<file path="config.mk">
export PLATFORM = asap7
export DESIGN_NAME = d_sram_axi_bridge_flat
export DESIGN_NICKNAME = d
export VERILOG_FILES = /design/src/rtl/d_sram_axi_bridge_if.sv /design/src/rtl/d_sram_axi_bridge.sv /design/src/flat_wrapper.sv
export SDC_FILE = /design/constraint.sdc
export NUM_CORES = 1
export LEC_CHECK = 0
export BUFFER_PORTS_ARGS = -buffer_cell BUFx2_ASAP7_75t_R
export CAP_MARGIN = 15
export CORE_UTILIZATION = 40
export CORNER = BC
export CTS_CLUSTER_SIZE = 8
export DETAILED_ROUTE_END_ITERATION = 7
export GPL_TIMING_DRIVEN = 0
export PLACE_DENSITY = 0.73
export SLEW_MARGIN = 30
export SYNTH_ARGS = -nofsm -noshare
export SYNTH_HDL_FRONTEND = slang
export SYNTH_SLANG_ARGS = --single-unit
</file>
<file path="constraint.sdc">
# times in ps, capacitances in fF
create_clock -name clk_i -period 160 [get_ports clk_i]
set_input_delay 0 -clock clk_i [delete_from_list [all_inputs] [get_ports clk_i]]
set_output_delay 0 -clock clk_i [all_outputs]
set_load 0.5 [all_outputs]
</file>
<file path="src/rtl/d_sram_axi_bridge_if.sv">
// d_sram_axi_bridge_if: cache-side SRAM-like data port and single-beat AXI4 bus bundles
interface d_sram_if #(parameter int ADDR_W = 32);
  logic              en;
  logic [3:0]        wen;
  logic [ADDR_W-1:0] addr;
  logic [31:0]       wdata;
  logic [31:0]       rdata;
  logic              stall;
  modport master (output en, wen, addr, wdata, input rdata, stall);
  modport slave  (input en, wen, addr, wdata, output rdata, stall);
endinterface

interface d_axi_if #(parameter int ADDR_W = 32);
  logic [3:0]        arid;
  logic [ADDR_W-1:0] araddr;
  logic [7:0]        arlen;
  logic [2:0]        arsize;
  logic              arvalid;
  logic              arready;
  logic [31:0]       rdata;
  logic              rlast;
  logic              rvalid;
  logic              rready;
  logic [3:0]        awid;
  logic [ADDR_W-1:0] awaddr;
  logic [7:0]        awlen;
  logic [2:0]        awsize;
  logic              awvalid;
  logic              awready;
  logic [31:0]       wdata;
  logic [3:0]        wstrb;
  logic              wlast;
  logic              wvalid;
  logic              wready;
  logic              bvalid;
  logic              bready;
  modport master (
    output arid, araddr, arlen, arsize, arvalid, rready,
           awid, awaddr, awlen, awsize, awvalid, wdata, wstrb, wlast, wvalid, bready,
    input  arready, rdata, rlast, rvalid, awready, wready, bvalid
  );
  modport slave (
    input  arid, araddr, arlen, arsize, arvalid, rready,
           awid, awaddr, awlen, awsize, awvalid, wdata, wstrb, wlast, wvalid, bready,
    output arready, rdata, rlast, rvalid, awready, wready, bvalid
  );
endinterface

</file>
<file path="src/rtl/d_sram_axi_bridge.sv">
// d_sram_axi_bridge: turns the data-cache SRAM port into single-beat AXI4 reads/writes, one at a time
module d_sram_axi_bridge #(
  parameter logic [3:0] AXI_ID = 4'd1,
  parameter int         ADDR_W = 32
) (
  input  logic    clk_i,
  input  logic    rst_ni,
  d_sram_if.slave sram,
  d_axi_if.master axi
);
  typedef enum logic [2:0] {IDLE, RD_ADDR, RD_DATA, WR, WR_RESP, DONE} state_e;
  state_e            state_q, state_d;
  logic [ADDR_W-1:0] addr_q, addr_d;
  logic [31:0]       wdata_q, wdata_d, rdata_q, rdata_d;
  logic [3:0]        wen_q, wen_d;
  logic              aw_done_q, aw_done_d, w_done_q, w_done_d;
  always_ff @(posedge clk_i or negedge rst_ni) begin
    if (!rst_ni) begin
      state_q   <= IDLE;
      addr_q    <= '0;
      wdata_q   <= '0;
      rdata_q   <= '0;
      wen_q     <= '0;
      aw_done_q <= 1'b0;
      w_done_q  <= 1'b0;
    end else begin
      state_q   <= state_d;
      addr_q    <= addr_d;
      wdata_q   <= wdata_d;
      rdata_q   <= rdata_d;
      wen_q     <= wen_d;
      aw_done_q <= aw_done_d;
      w_done_q  <= w_done_d;
    end
  end
  always_comb begin
    state_d   = state_q;
    addr_d    = addr_q;
    wdata_d   = wdata_q;
    rdata_d   = rdata_q;
    wen_d     = wen_q;
    aw_done_d = aw_done_q;
    w_done_d  = w_done_q;
    case (state_q)
      IDLE: if (sram.en) begin
        addr_d    = sram.wen == 4'b0 ? {sram.addr[ADDR_W-1:2], 2'b00} : sram.addr;
        wdata_d   = sram.wdata;
        wen_d     = sram.wen;
        aw_done_d = 1'b0;
        w_done_d  = 1'b0;
        state_d   = sram.wen == 4'b0 ? RD_ADDR : WR;
      end
      RD_ADDR: state_d = axi.arready ? RD_DATA : RD_ADDR;
      RD_DATA: if (axi.rvalid) begin
        rdata_d = axi.rdata;
        state_d = DONE;
      end
      WR: begin
        // AW and W complete independently, possibly in the same cycle
        aw_done_d = aw_done_q | (axi.awvalid & axi.awready);
        w_done_d  = w_done_q | (axi.wvalid & axi.wready);
        state_d   = aw_done_d & w_done_d ? WR_RESP : WR;
      end
      WR_RESP: state_d = axi.bvalid ? DONE : WR_RESP;
      default: state_d = IDLE;
    endcase
  end
  assign sram.rdata  = rdata_q;
  assign sram.stall  = sram.en & (state_q != DONE);
  assign axi.arid    = AXI_ID;
  assign axi.araddr  = addr_q;
  assign axi.arlen   = 8'd0;
  assign axi.arsize  = 3'b010;
  assign axi.arvalid = state_q == RD_ADDR;
  assign axi.rready  = state_q == RD_DATA;
  assign axi.awid    = AXI_ID;
  assign axi.awaddr  = addr_q;
  assign axi.awlen   = 8'd0;
  assign axi.awsize  = (wen_q == 4'b0011 || wen_q == 4'b1100) ? 3'd1 :
                       (wen_q != 4'b0 && (wen_q & (wen_q - 4'd1)) == 4'b0) ? 3'd0 : 3'd2;
  assign axi.awvalid = state_q == WR && !aw_done_q;
  assign axi.wdata   = wdata_q;
  assign axi.wstrb   = wen_q;
  assign axi.wlast   = 1'b1;
  assign axi.wvalid  = state_q == WR && !w_done_q;
  assign axi.bready  = state_q == WR_RESP;
endmodule

</file>
<file path="src/flat_wrapper.sv">
// flat-port wrapper written by rule: the top's interface ports become plain ports
module d_sram_axi_bridge_flat 
#(
  parameter logic [3:0] AXI_ID = 4'd1,
  parameter int         ADDR_W = 32
)
  (clk_i, rst_ni, sram_en, sram_wen, sram_addr, sram_wdata, sram_rdata, sram_stall, axi_arid, axi_araddr, axi_arlen, axi_arsize, axi_arvalid, axi_rready, axi_awid, axi_awaddr, axi_awlen, axi_awsize, axi_awvalid, axi_wdata, axi_wstrb, axi_wlast, axi_wvalid, axi_bready, axi_arready, axi_rdata, axi_rlast, axi_rvalid, axi_awready, axi_wready, axi_bvalid);
  d_sram_if #(.ADDR_W(ADDR_W)) sram_i ();
  d_axi_if #(.ADDR_W(ADDR_W)) axi_i ();
  input  logic clk_i;
  input  logic rst_ni;
  input wire logic [$bits(sram_i.en)-1:0] sram_en;
  input wire logic [$bits(sram_i.wen)-1:0] sram_wen;
  input wire logic [$bits(sram_i.addr)-1:0] sram_addr;
  input wire logic [$bits(sram_i.wdata)-1:0] sram_wdata;
  output wire logic [$bits(sram_i.rdata)-1:0] sram_rdata;
  output wire logic [$bits(sram_i.stall)-1:0] sram_stall;
  output wire logic [$bits(axi_i.arid)-1:0] axi_arid;
  output wire logic [$bits(axi_i.araddr)-1:0] axi_araddr;
  output wire logic [$bits(axi_i.arlen)-1:0] axi_arlen;
  output wire logic [$bits(axi_i.arsize)-1:0] axi_arsize;
  output wire logic [$bits(axi_i.arvalid)-1:0] axi_arvalid;
  output wire logic [$bits(axi_i.rready)-1:0] axi_rready;
  output wire logic [$bits(axi_i.awid)-1:0] axi_awid;
  output wire logic [$bits(axi_i.awaddr)-1:0] axi_awaddr;
  output wire logic [$bits(axi_i.awlen)-1:0] axi_awlen;
  output wire logic [$bits(axi_i.awsize)-1:0] axi_awsize;
  output wire logic [$bits(axi_i.awvalid)-1:0] axi_awvalid;
  output wire logic [$bits(axi_i.wdata)-1:0] axi_wdata;
  output wire logic [$bits(axi_i.wstrb)-1:0] axi_wstrb;
  output wire logic [$bits(axi_i.wlast)-1:0] axi_wlast;
  output wire logic [$bits(axi_i.wvalid)-1:0] axi_wvalid;
  output wire logic [$bits(axi_i.bready)-1:0] axi_bready;
  input wire logic [$bits(axi_i.arready)-1:0] axi_arready;
  input wire logic [$bits(axi_i.rdata)-1:0] axi_rdata;
  input wire logic [$bits(axi_i.rlast)-1:0] axi_rlast;
  input wire logic [$bits(axi_i.rvalid)-1:0] axi_rvalid;
  input wire logic [$bits(axi_i.awready)-1:0] axi_awready;
  input wire logic [$bits(axi_i.wready)-1:0] axi_wready;
  input wire logic [$bits(axi_i.bvalid)-1:0] axi_bvalid;
  assign sram_i.en = sram_en;
  assign sram_i.wen = sram_wen;
  assign sram_i.addr = sram_addr;
  assign sram_i.wdata = sram_wdata;
  assign sram_rdata = sram_i.rdata;
  assign sram_stall = sram_i.stall;
  assign axi_arid = axi_i.arid;
  assign axi_araddr = axi_i.araddr;
  assign axi_arlen = axi_i.arlen;
  assign axi_arsize = axi_i.arsize;
  assign axi_arvalid = axi_i.arvalid;
  assign axi_rready = axi_i.rready;
  assign axi_awid = axi_i.awid;
  assign axi_awaddr = axi_i.awaddr;
  assign axi_awlen = axi_i.awlen;
  assign axi_awsize = axi_i.awsize;
  assign axi_awvalid = axi_i.awvalid;
  assign axi_wdata = axi_i.wdata;
  assign axi_wstrb = axi_i.wstrb;
  assign axi_wlast = axi_i.wlast;
  assign axi_wvalid = axi_i.wvalid;
  assign axi_bready = axi_i.bready;
  assign axi_i.arready = axi_arready;
  assign axi_i.rdata = axi_rdata;
  assign axi_i.rlast = axi_rlast;
  assign axi_i.rvalid = axi_rvalid;
  assign axi_i.awready = axi_awready;
  assign axi_i.wready = axi_wready;
  assign axi_i.bvalid = axi_bvalid;
  d_sram_axi_bridge #(.AXI_ID(AXI_ID), .ADDR_W(ADDR_W)) u_core (.clk_i(clk_i), .rst_ni(rst_ni), .sram(sram_i), .axi(axi_i));
endmodule
</file>
# [After elaboration in Yosys (flattened, before gate mapping)]
# Index checks and enable logic that the tools add are counted.
[classes] addsub=1 n_eq_ne=9 reduce_logical=15 muxes=13 bitwise=7
[ops] op="one-hot mux 3 bit (5 select lines)" n=1
[ops] op="two-way mux 3 bit" n=4
[ops] op="zero test 4 bit" n=2
[ops] op="two-way mux 2 bit" n=4
[ops] op="AND reduction 2 bit" n=4
[ops] op="equality test 3 x 2 -> 1 bit (second input constant)" n=2
[ops] op="bitwise AND 1 bit" n=4
[ops] op="bitwise AND 4 bit" n=1
[ops] op="equality test 4 x 2 -> 1 bit (second input constant)" n=1
[ops] op="equality test 4 bit (second input constant)" n=1
[ops] op="one-hot mux 1 bit (2 select lines)" n=2
[ops] op="nonzero test 4 bit" n=1
[ops] op="subtractor 4 x 1 -> 4 bit (second input constant)" n=1
[ops] op="equality test 3 x 1 -> 1 bit (second input constant)" n=1
[ops] op="equality test 3 bit (second input constant)" n=1
[ops] op="logical AND 1 bit" n=3
[ops] op="zero test 3 bit" n=1
[ops] op="!= test 3 bit (second input constant)" n=1
[ops] op="zero test 1 bit" n=2
[ops] op="two-way mux 1 bit" n=2
[ops] op="!= test 2 x 1 -> 1 bit (second input constant)" n=1
[ops] op="!= test 2 bit (second input constant)" n=1
[ops] op="OR 1 bit" n=2
[ops] op="nonzero test 2 bit" n=1
[ops] op="logical OR 1 bit" n=1
[word_totals] elab_cells=52 in_bits=109 regBits=105 output_inout_bits=169

# [Longest topological paths before layout]
# Gate-level depths: netlist (run 1).
[depth] depth_word=7 ltp_mapped=7 ltp_nobuf=4

# [Worst setup path before layout (run 1)]
# No wires, ideal clock.
[synth_path] path_type="reg2reg" start="register u_core.state_q[1]" end="register u_core.rdata_q[10] (netlist: u_core.sram.rdata[10])" synth_period_minus_slack_ps=171.1 required_time_ps=145.2 n_path_buf=2 path_stages_with_launch=6 path_slack_ps=-11.1 t_arrival_ps=156.3 setup_ps=14.8 path_cell_list="DFFASRHQNx1 > INVx2 > AND4x1 > BUFx6f > BUFx2 > AO21x1"
[synth_between] elab_chain_cells=2
[synth_rtl] element="start, declared" line="d_sram_axi_bridge.sv:12" source="state_e state_q, state_d;"
[synth_rtl] element="start signal, assigned" line="d_sram_axi_bridge.sv:27" source="state_q <= state_d;"
[synth_rtl] element="equality test 3 x 2 -> 1 bit" line="d_sram_axi_bridge.sv:44" source="case (state_q)"
[synth_rtl] element="AND reduction 2 bit (no line)"
[synth_rtl] element="end signal, assigned" line="d_sram_axi_bridge.sv:30" source="rdata_q <= rdata_d;"
[synth_rtl] element="end, declared" line="d_sram_axi_bridge.sv:14" source="logic [31:0] wdata_q, wdata_d, rdata_q, rdata_d;"
# No other way between the ends.
# A chain may end at the register's enable or synchronous reset.

# [Final worst setup path (run 1)]
[layout_path] start="register u_core.state_q[0]" end="register u_core.wdata_q[1] (netlist: u_core.axi.wdata[1])"
[layout_between] elab_chain_cells=2
[layout_rtl] element="zero test 3 bit" line="d_sram_axi_bridge.sv:44"
[layout_rtl] element="AND reduction 2 bit (no line)"
[layout_rtl] element="end signal, assigned" line="d_sram_axi_bridge.sv:29" source="wdata_q <= wdata_d;"
[layout_rtl] element="end, declared" line="d_sram_axi_bridge.sv:14"
# No other way between the ends.

==> results of run 1 <==
flip-flops by register name, summed over array words and instances, names as in the netlist:
signal / count
u_core.w_done_q: 1
u_core.axi.wstrb: 4
u_core.axi.wdata: 32
u_core.sram.rdata: 32
u_core.aw_done_q: 1
u_core.axi.araddr: 32
u_core.state_q: 3
report_power, final:
part           internal (mW)  switching (mW)
Sequential              1.70           0.472
Combinational           2.31            1.45
Clock                  0.207           0.361
final timing paths:
path / startpoint / end / slack (ps) / cells past startpoint
worst min register to register: u_core.w_done_q$_DFFE_PN0P_ / u_core.w_done_q$_DFFE_PN0P_ / 43 / 1
max in group asynchronous: rst_ni / u_core.sram.rdata[8]$_DFFE_PN0P_ / 125 / 5
worst max-delay path: u_core.state_q[0]$_DFFE_PN0P_ / u_core.axi.wdata[1]$_DFFE_PN0P_ / -17 / 7
worst max register to register: u_core.state_q[0]$_DFFE_PN0P_ / u_core.axi.wdata[1]$_DFFE_PN0P_ / -17 / 7
worst min-delay path: sram_wen[2] / u_core.axi.wstrb[2]$_DFFE_PN0P_ / 2 / 5
min in group asynchronous: rst_ni / u_core.sram.rdata[20]$_DFFE_PN0P_ / 8 / 6
logic make-up (layout without fill, tap and decap cells):
| kind of cell | Yosys count | count (layout) |
|---|---|---|
| AOI/OAI and AO/OA | 111 | 111 |
| xor gates and xnor gates | 1 | 1 |
| buffers and inverters | 190 | 904 |
| DFF | 105 | 105 |
| other | 2 | 134 |
| and+or+nand+nor | 127 | 127 |
synthesized netlist by cell type (3+ instances only):
| master | n | area [µm²] |
|---|---|---|
| INVx1 | 104 | 4.55 |
| AO21x1 | 39 | 3.41 |
| OR3x1 | 4 | 0.350 |
| DFFASRHQNx1 | 105 | 39.8 |
| NOR2x1 | 101 | 8.84 |
| BUFx2 | 64 | 4.67 |
| BUFx6f | 5 | 0.729 |
| AO21x2 | 62 | 6.33 |
| BUFx12f | 8 | 2.10 |
| AOI21x1 | 3 | 0.350 |
| AND2x2 | 7 | 0.612 |
| NAND2x1 | 7 | 0.612 |
| AND3x1 | 3 | 0.262 |
| BUFx3 | 7 | 0.612 |
per-stage QoR:
stage / cell area, µm² / setup slack [ps]
5_1_grt: 143 / -20.2
4_1_cts: 127 / -13.7
3_5_place_dp: 103 / -19.9
3_3_place_gp: 102 / -19.2
6_report: 143 / -17.0
2_1_floorplan: 81.4 / -6.14
cell type report:
class                           count  area [µm²]  share of cell area [%]
Inverter                          105        4.67                    3.25
Timing Repair Buffer              698        53.3                    37.2
Clock buffer                       10        1.15                   0.803
Clock inverter                      6       0.773                   0.539
Multi-Input combinational cell    239        25.4                    17.7
Tap cell                          100        2.92                    2.03
Buffer                             85        9.58                    6.68
Tie cell                          134        5.86                    4.08
Sequential cell                   105        39.8                    27.7
per-layer routing:
layer  global-route usage [%]  routed length (µm)  share of wire [%]  vias up
M1                          -                   -                  -     3100
M2                       20.2                 761                 29     4176
M3                       21.4                1440                 55      624
M4                       2.57                 246                9.3      207
M5                       5.15                 186                7.1        0
M6                          0                   0                  0        0
M7                          0                   0                  0        -
timing repair:
action	in CTS	in global routing
hold buffers	214	207
gates resized for setup	92	15
setup buffers	13	6
endpoints found under the setup margin	112	112
pin swaps	15	8
gates cloned	8	2
endpoints found under the hold margin	192	105
worst reg2reg max path, delay by kind of cell, from the launching register on:
kind                   cells  stage delay [ps]
AOI/OAI and AO/OA          1               13
buffers and inverters      3               61
DFF                        1               45
and+or+nand+nor            3               46
==> flow_metrics.py, run 1 <==
metrics = {
    "outcome": {
        "status": "finished, violations left",
        "violations": "negative setup slack",
    },
    "pwr": {
        "ir_worst_vdd_mv": 14.5,
        "power.density_nw_per_um2": 45300,
        "finalPower_mw": 6.50,
        "p_leak_nw": 76.4,
    },
    "synth": {
        "syn_inst": 536,
        "synth.yosys.seq_area_share_pct": 52.9,
        "async_reset_ff_share_pct": 100,
        "ys.flop_type": "DFFASRHQNx1",
        "synth_area_per_cell_um2": 0.140,
        "synthXorXnorAreaFrac_pct": 0.213,
        "yosysWarnings": 1,
        "synth-simple-area-share_pct": 15.1,
        "netlist_area_um2": 75.2,
        "ys_seq_elements": 105,
        "ys_types": 28,
        "synth-compound-area-share_pct": 14.6,
        "synth_fa_ha_area_share_pct": 0,
        "synth_comb_area_leader": "buffers and inverters",
    },
    "clock_network": {
        "cts-buffers-inserted": 9,
        "cts_tree": "done",
        "clkSinkCount": 105,
        "root_buffer": "BUFx4",
        "ctsHtreeMaxLevel": 3,
        "clk_latency_ps": 49,
        "clk_pin_slew_ps": 23,
        "clockBufferDepth": 2,
    },
    "die": {
        "rows": 50,
        "core_um2": 184,
        "dieArea_um2": 247,
        "fp.dieH_um": 15.7,
        "num_io_pins": 278,
        "start_util_pct": 40.8,
        "fp.dieW_um": 15.7,
    },
    "worst_setup_path": {
        "critical-path-top-delay-family": "buffers and inverters",
        "timing.critical_path.mode_cell": "BUFx12f",
        "cp.required_ps": 197,
        "cp-end-kind": "flip-flop",
        "cp_num_buf_inv": 3,
        "path_class": "flip-flop to flip-flop",
        "cp-start-kind": "flip-flop",
        "worstPathMaxFanout": 7,
        "critPathMaxStageDelay_ps": 45,
        "worstPathCellList": "BUFx6f -> AND2x4 -> AND3x4 -> BUFx12f -> BUFx12f -> NOR2x2 -> AO21x2",
        "cp.arrival_ps": 214,
        "crit_slowest_cell": "DFFASRHQNx1",
    },
    "timing": {
        "fin_ws_ps": -17.0,
        "rsz0062_at_grt": "yes",
        "timing.hold.ws_ps": 1.72,
        "fin_setup_tns_ps": -1251,
        "worst_pin_slew_ps": 107,
        "min_period_over_period_pct": 111,
        "finalCriticalPeriod_ps": 177,
        "setup_viol": 110,
        "timing.final.hold_violations": 0,
        "max_slew_margin_pct": 66.6,
        "fin_skew_ps": 3.33,
        "fmax_ghz": 5.65,
        "maxSlewViolCount": 0,
    },
    "grt": {
        "grt_max_degree": 40,
        "grt_pass1_wl_um": 3200,
        "grt-ovfl-total": 0,
        "gr-usage-all-layers_pct": 10.1,
        "first_global_vias": 6789,
    },
    "route": {
        "vias": 8107,
        "final_antenna_net_count": 0,
        "routed_via_density": 5.47,
        "routed_wl_um": 2640,
        "wire_per_inst_um": 1.78,
        "drc": 0,
        "initialDrtViolationCount": 135,
        "drt_pass1_iterations": 4,
    },
    "job": {
        "drv_cap": 0,
    },
    "finish": {
        "layout.nets": 1486,
        "final_util_pct": 77.8,
        "fillCellCount": 723,
        "diodes": 0,
        "layout-drive-gt1-share_pct": 66.9,
        "area_delta_synth_final_pct": 90.9,
        "final_cell_mix": "BUFx2, TIEHIx1, DFFASRHQNx1, INVx1, AO21x2",
        "final_common_cell": "BUFx2",
        "final_cell_count_no_fill": 1482,
    },
    "hold_path": {
        "hp-class": "input pin to flip-flop",
    },
    "placement": {
        "io_buffers": 247,
        "dp_cells": 1017,
        "gp_congestion": 0.547,
        "dp_hpwl_um": 1440,
    },
}
Power figures use the tool's default switching activity.
==> run 2: changes to the inputs <==
--- a/constraint.sdc
+++ b/constraint.sdc
@@ -4,2 +4,2 @@
 set_output_delay 0 -clock clk_i [all_outputs]
-set_load 0.5 [all_outputs]
+set_load 2 [all_outputs]
==> run 2 against run 1 <==
The flow still finishes with violations (negative setup slack). Clock-buffer cell count unchanged. Final area up 0.42%. Global-route usage about the same. Critical endpoint is now u_core.sram.rdata[29]$_DFFE_PN0P_. Highest routed layer unchanged. Worst setup slack worse by 1.7 ps. Fmax down 0.96%. Sequential cell count unchanged. Largest power group unchanged.
==> flow_metrics.py, run 2 (synthesized netlist as in run 1, its figures left out) <==
metrics = {
    "worst_setup_path": {
        "path_class": "flip-flop to flip-flop",
        "cp-end-kind": "flip-flop",
        "critPathLaunch": "u_core.state_q[0]$_DFFE_PN0P_",
        "crit_slowest_cell": "DFFASRHQNx1",
        "worstPathCellList": "BUFx6f -> BUFx6f -> AND4x2 -> BUFx12f -> BUFx6f -> NOR2x1 -> AO21x1",
        "worstPathMaxFanout": 8,
        "timing.critical_path.mode_cell": "BUFx6f",
        "r2r_start": "u_core.state_q[0]$_DFFE_PN0P_",
        "cp-start-kind": "flip-flop",
        "cp.required_ps": 207,
        "cp.arrival_ps": 226,
        "critPathMaxStageDelay_ps": 45,
    },
    "finish": {
        "final_util_pct": 78.1,
        "area_delta_synth_final_pct": 91.7,
        "final_cell_count_no_fill": 1483,
        "final_common_cell": "BUFx2",
        "final_cell_area_um2": 144,
        "diodes": 0,
        "layout-drive-gt1-share_pct": 66.5,
        "final_cell_mix": "BUFx2, TIEHIx1, DFFASRHQNx1, INVx1, AO21x2",
        "layout.nets": 1487,
    },
    "outcome": {
        "status": "finished, violations left",
        "violations": "negative setup slack",
    },
    "pwr": {
        "ir_worst_vdd_mv": 13.6,
        "finalPower_mw": 6.91,
        "power.density_nw_per_um2": 48000,
        "p_leak_nw": 77.3,
    },
    "timing": {
        "worst_pin_slew_ps": 104,
        "fin_ws_ps": -18.7,
        "timing.final.hold_violations": 0,
        "timing.hold.ws_ps": 2.41,
        "min_period_over_period_pct": 112,
        "max_slew_margin_pct": 67.3,
        "fin_skew_ps": 3.97,
        "setup_viol": 110,
        "finalCriticalPeriod_ps": 179,
        "rsz0062_at_grt": "yes",
        "maxSlewViolCount": 0,
        "fmax_ghz": 5.60,
        "fin_setup_tns_ps": -1398,
    },
    "placement": {
        "place_area_um2": 103,
        "pre_cts_ws_ps": -19.9,
        "io_buffers": 247,
        "gp_congestion": 0.547,
        "dp_cells": 1017,
        "dp_hpwl_um": 1440,
    },
    "clock_network": {
        "cts-buffers-inserted": 9,
        "clk_latency_ps": 50,
        "clkSinkCount": 105,
        "cts_tree": "done",
        "ctsHtreeMaxLevel": 3,
        "clk_pin_slew_ps": 24,
        "root_buffer": "BUFx4",
        "clockBufferDepth": 2,
    },
    "grt": {
        "grt_pass1_wl_um": 3210,
        "grt_max_degree": 40,
        "first_global_vias": 6722,
        "gr-usage-all-layers_pct": 10.1,
        "grt-ovfl-total": 0,
    },
    "die": {
        "dieArea_um2": 247,
        "num_io_pins": 278,
        "fp.dieW_um": 15.7,
        "rows": 50,
        "core_um2": 184,
        "start_util_pct": 40.8,
        "fp.dieH_um": 15.7,
    },
    "hold_path": {
        "min_from": "axi_awready",
        "hp-class": "input pin to flip-flop",
    },
    "route": {
        "drc": 0,
        "wire_per_inst_um": 1.78,
        "routed_via_density": 5.52,
        "final_antenna_net_count": 0,
        "initialDrtViolationCount": 168,
        "vias": 8185,
        "drt_pass1_iterations": 4,
        "routed_wl_um": 2640,
    },
    "job": {
        "drv_cap": 0,
    },
}
==> run 2: cell count changes in the layout (fill, tap and decap cells not counted), moves of 2 or more <==
cell / change
AND2x2: -2
AND2x4: +2
BUFx12f: +3
BUFx2: -2
BUFx3: -2
BUFx6f: +2
NOR2x1: +4
NOR2x2: -4
==> run 2: repair_timing <==
item / CTS / global route
pin swaps: 8 / 13
endpoints found under the hold margin: 192 / 104
gates cloned: 6 / 5
setup endpoints to repair: 112 / 111
hold buffers: 213 / 207
setup buffers: 15 / 4
gates resized for setup: 81 / 35
==> run 2: worst max-delay path, delay by kind of cell, from the launching register on <==
kind / cells / cell delay (ps)
buffers and inverters: 4 / 66
and+or+nand+nor: 2 / 39
DFF: 1 / 45
AOI/OAI and AO/OA: 1 / 17
==> run 2: final timing paths <==
kind / slack [ps] / cells past startpoint / end
setup reg to reg: -19 / 7 / u_core.sram.rdata[29]$_DFFE_PN0P_
hold / removal: 2 / 6 / u_core.aw_done_q$_DFFE_PN0P_
hold reg to reg: 44 / 1 / u_core.w_done_q$_DFFE_PN0P_
setup / recovery: -19 / 7 / u_core.sram.rdata[29]$_DFFE_PN0P_
max in group asynchronous: 125 / 5 / u_core.axi.araddr[17]$_DFFE_PN0P_
min in group asynchronous: 8 / 6 / u_core.sram.rdata[26]$_DFFE_PN0P_
==> run 2: area by class of cell <==
type | count | area (µm²)
plain buffers | 85 | 9.81
clock buffers | 10 | 1.15
clock inverters | 6 | 0.773
fillers | 715 | 40.4
inverters | 105 | 4.68
multi-input cells | 239 | 25.2
flip-flops and latches | 105 | 39.8
well taps | 100 | 2.92
tie cells | 134 | 5.86
repair buffers | 699 | 53.9
==> run 2: routing by layer <==
| metal | wire, µm | vias to the layer above | global-route usage [%] |
|---|---|---|---|
| M7 | 0 | - | 0 |
| M6 | 0 | 0 | 0 |
| M5 | 205 | 0 | 4.98 |
| M4 | 245 | 211 | 2.49 |
| M3 | 1420 | 657 | 21.6 |
| M2 | 774 | 4215 | 20.2 |
| M1 | - | 3102 | - |
==> run 2: power by group <==
group | internal [mW] | switching [mW] | total (mW) | leakage [nW]
logic | 2.36 | 1.82 | 4.18 | 63.9
clock network | 0.207 | 0.360 | 0.567 | 1.35
registers | 1.70 | 0.469 | 2.17 | 12.1
==> run 3: changes to the inputs <==
- CTS_BUF_LIST: unset -> BUFx8_ASAP7_75t_R
==> run 3 against run 2 <==
The run ends with negative hold slack, negative setup slack unresolved. Final area shrank 5.5%. Sequential power is essentially flat. Sequential share of layout area grew 1.6 points. Cell count shrank 7.2%. Critical endpoint is now u_core.sram.rdata[19]$_DFFE_PN0P_. Highest routed layer unchanged.
==> flow_metrics.py, run 3 (synthesized netlist as in run 1, its figures left out) <==
metrics = {
    "outcome": {
        "status": "finished, violations left",
        "violations": "negative hold slack, negative setup slack",
    },
    "finish": {
        "fillCellCount": 778,
        "final_util_pct": 73.8,
        "final_cell_count_no_fill": 1376,
        "area_delta_synth_final_pct": 81.1,
        "diodes": 0,
        "ff_latch_area_um2": 39.8,
        "multi_input_comb_area_um2": 25.6,
        "final_common_cell": "BUFx2",
        "layout-drive-gt1-share_pct": 64.4,
        "layout.nets": 1380,
        "final_cell_mix": "BUFx2, TIEHIx1, DFFASRHQNx1, INVx1, AO21x2",
        "final_cell_area_um2": 136,
    },
    "worst_setup_path": {
        "worstPathCellList": "BUFx6f -> BUFx3 -> AND4x2 -> BUFx6f -> BUFx12f -> NOR2x1 -> AO21x1",
        "crit_slowest_cell": "DFFASRHQNx1",
        "cp-start-kind": "flip-flop",
        "worstPathMaxFanout": 10,
        "cp-end-kind": "flip-flop",
        "critPathMaxStageDelay_ps": 43,
        "timing.critical_path.mode_cell": "BUFx6f",
        "cp.required_ps": 198,
        "cp.arrival_ps": 216,
        "path_class": "flip-flop to flip-flop",
        "r2r_slack_ps": -18,
    },
    "die": {
        "dieArea_um2": 247,
        "core_um2": 184,
        "fp.dieW_um": 15.7,
        "start_util_pct": 40.8,
        "fp.dieH_um": 15.7,
        "num_io_pins": 278,
        "rows": 50,
    },
    "grt": {
        "grt_use_m3_pct": 22.0,
        "grt_pass1_wl_um": 3220,
        "gr-usage-all-layers_pct": 10.2,
        "grt_use_m2_pct": 20.1,
        "busiest_layer": "M3",
        "grt_use_m4_pct": 2.57,
        "first_global_vias": 6690,
        "grt-ovfl-total": 0,
        "grt_max_degree": 40,
    },
    "timing": {
        "maxSlewViolCount": 0,
        "fmax_ghz": 5.62,
        "timing.final.hold_violations": 1,
        "fin_skew_ps": 3.04,
        "max_slew_margin_pct": 65.9,
        "min_period_over_period_pct": 111,
        "timing.hold.ws_ps": -0.527,
        "setup_viol": 100,
        "worst_pin_slew_ps": 109,
        "rsz0062_at_grt": "yes",
        "fin_ws_ps": -17.9,
        "finalCriticalPeriod_ps": 178,
    },
    "placement": {
        "dp_cells": 1017,
        "pre_cts_ws_ps": -19.9,
        "place_area_um2": 103,
        "dp_hpwl_um": 1440,
        "gp_congestion": 0.547,
        "io_buffers": 247,
    },
    "pwr": {
        "ir_worst_vdd_mv": 12.1,
        "power.density_nw_per_um2": 50400,
        "p_leak_nw": 72.0,
    },
    "job": {
        "drv_cap": 0,
    },
    "route": {
        "initialDrtViolationCount": 126,
        "drc": 0,
        "wire_per_inst_um": 1.77,
        "vias": 7629,
        "drt_pass1_iterations": 4,
        "final_antenna_net_count": 0,
        "routed_via_density": 5.54,
        "routed_wl_um": 2440,
    },
    "clock_network": {
        "root_buffer": "BUFx8",
        "cts-buffers-inserted": 9,
        "clk_latency_ps": 42,
        "cts_tree": "done",
        "ctsHtreeMaxLevel": 3,
        "clk_pin_slew_ps": 16,
        "clkSinkCount": 105,
        "clockBufferDepth": 2,
    },
    "hold_path": {
        "hp-class": "input pin to flip-flop",
    },
}
==> run 3: changes by cell type in the layout (fill, tap and decap cells not counted) <==
cell and change:
BUFx4 -9, BUFx12 -1, BUFx12f -3, NOR2x1 -9, BUFx3 +2, INVx4 -2
BUFx8 +9, BUFx2 -100, NOR2x2 +9, AND2x4 -2, AND2x2 +2, BUFx6f -6
INVx2 +3
==> run 3: final cells by class <==
class,instances,share of cell area [%]
timing repair buffer,592,33.3
sequential,105,29.2
multi-input combinational,239,18.8
buffer,85,7.02
tie,134,4.31
inverter,105,3.40
tap,100,2.14
clock buffer,9,1.16
clock inverter,7,0.610
==> run 3: timing repair <==
item | CTS | global route
cloned | 9 | 2
hold buffers | 212 | 104
gates resized for setup | 66 | 32
setup endpoints to repair | 108 | 109
endpoints found under the hold margin | 137 | 103
pin swaps | 7 | 2
setup buffers | 9 | 7
==> run 3: power by group <==
part	internal (mW)	switching, mW	total [mW]
Combinational	2.24	1.77	4.02
Sequential	1.70	0.482	2.19
Clock	0.285	0.371	0.656
==> run 3: final timing paths <==
path,start,endpoint,depth (start not counted)
worst max-delay path,u_core.state_q[0]$_DFFE_PN0P_,u_core.sram.rdata[19]$_DFFE_PN0P_,7
worst min-delay path,axi_rvalid,u_core.state_q[2]$_DFFE_PN0P_,5
worst max register to register,u_core.state_q[0]$_DFFE_PN0P_,u_core.sram.rdata[19]$_DFFE_PN0P_,7
worst min register to register,u_core.w_done_q$_DFFE_PN0P_,u_core.w_done_q$_DFFE_PN0P_,1
max in group asynchronous,rst_ni,u_core.sram.rdata[10]$_DFFE_PN0P_,5
min in group asynchronous,rst_ni,u_core.sram.rdata[14]$_DFFE_PN0P_,5
==> run 3: worst max-delay path: cells and delay by family, from the launching register on <==
| kind | cells | cell delay, ps |
|---|---|---|
| compound gates | 1 | 19 |
| buf+inv | 4 | 66 |
| flops | 1 | 43 |
| simple gates | 2 | 39 |
==> run 3: stage by stage <==
step | TNS, ps | power, mW
detailed placement | -1603 | 5.43
CTS | -870 | 6.53
floorplan | -559 | 4.39
global placement | -1576 | 5.40
global route | -1402 | 7.06
finish | -1006 | 6.86
==> run 3: per-layer routing <==
layer	wire, µm	up-vias
M5	168	0
M6	0	0
M7	0	-
M4	222	185
M1	-	2888
M2	744	3947
M3	1310	609
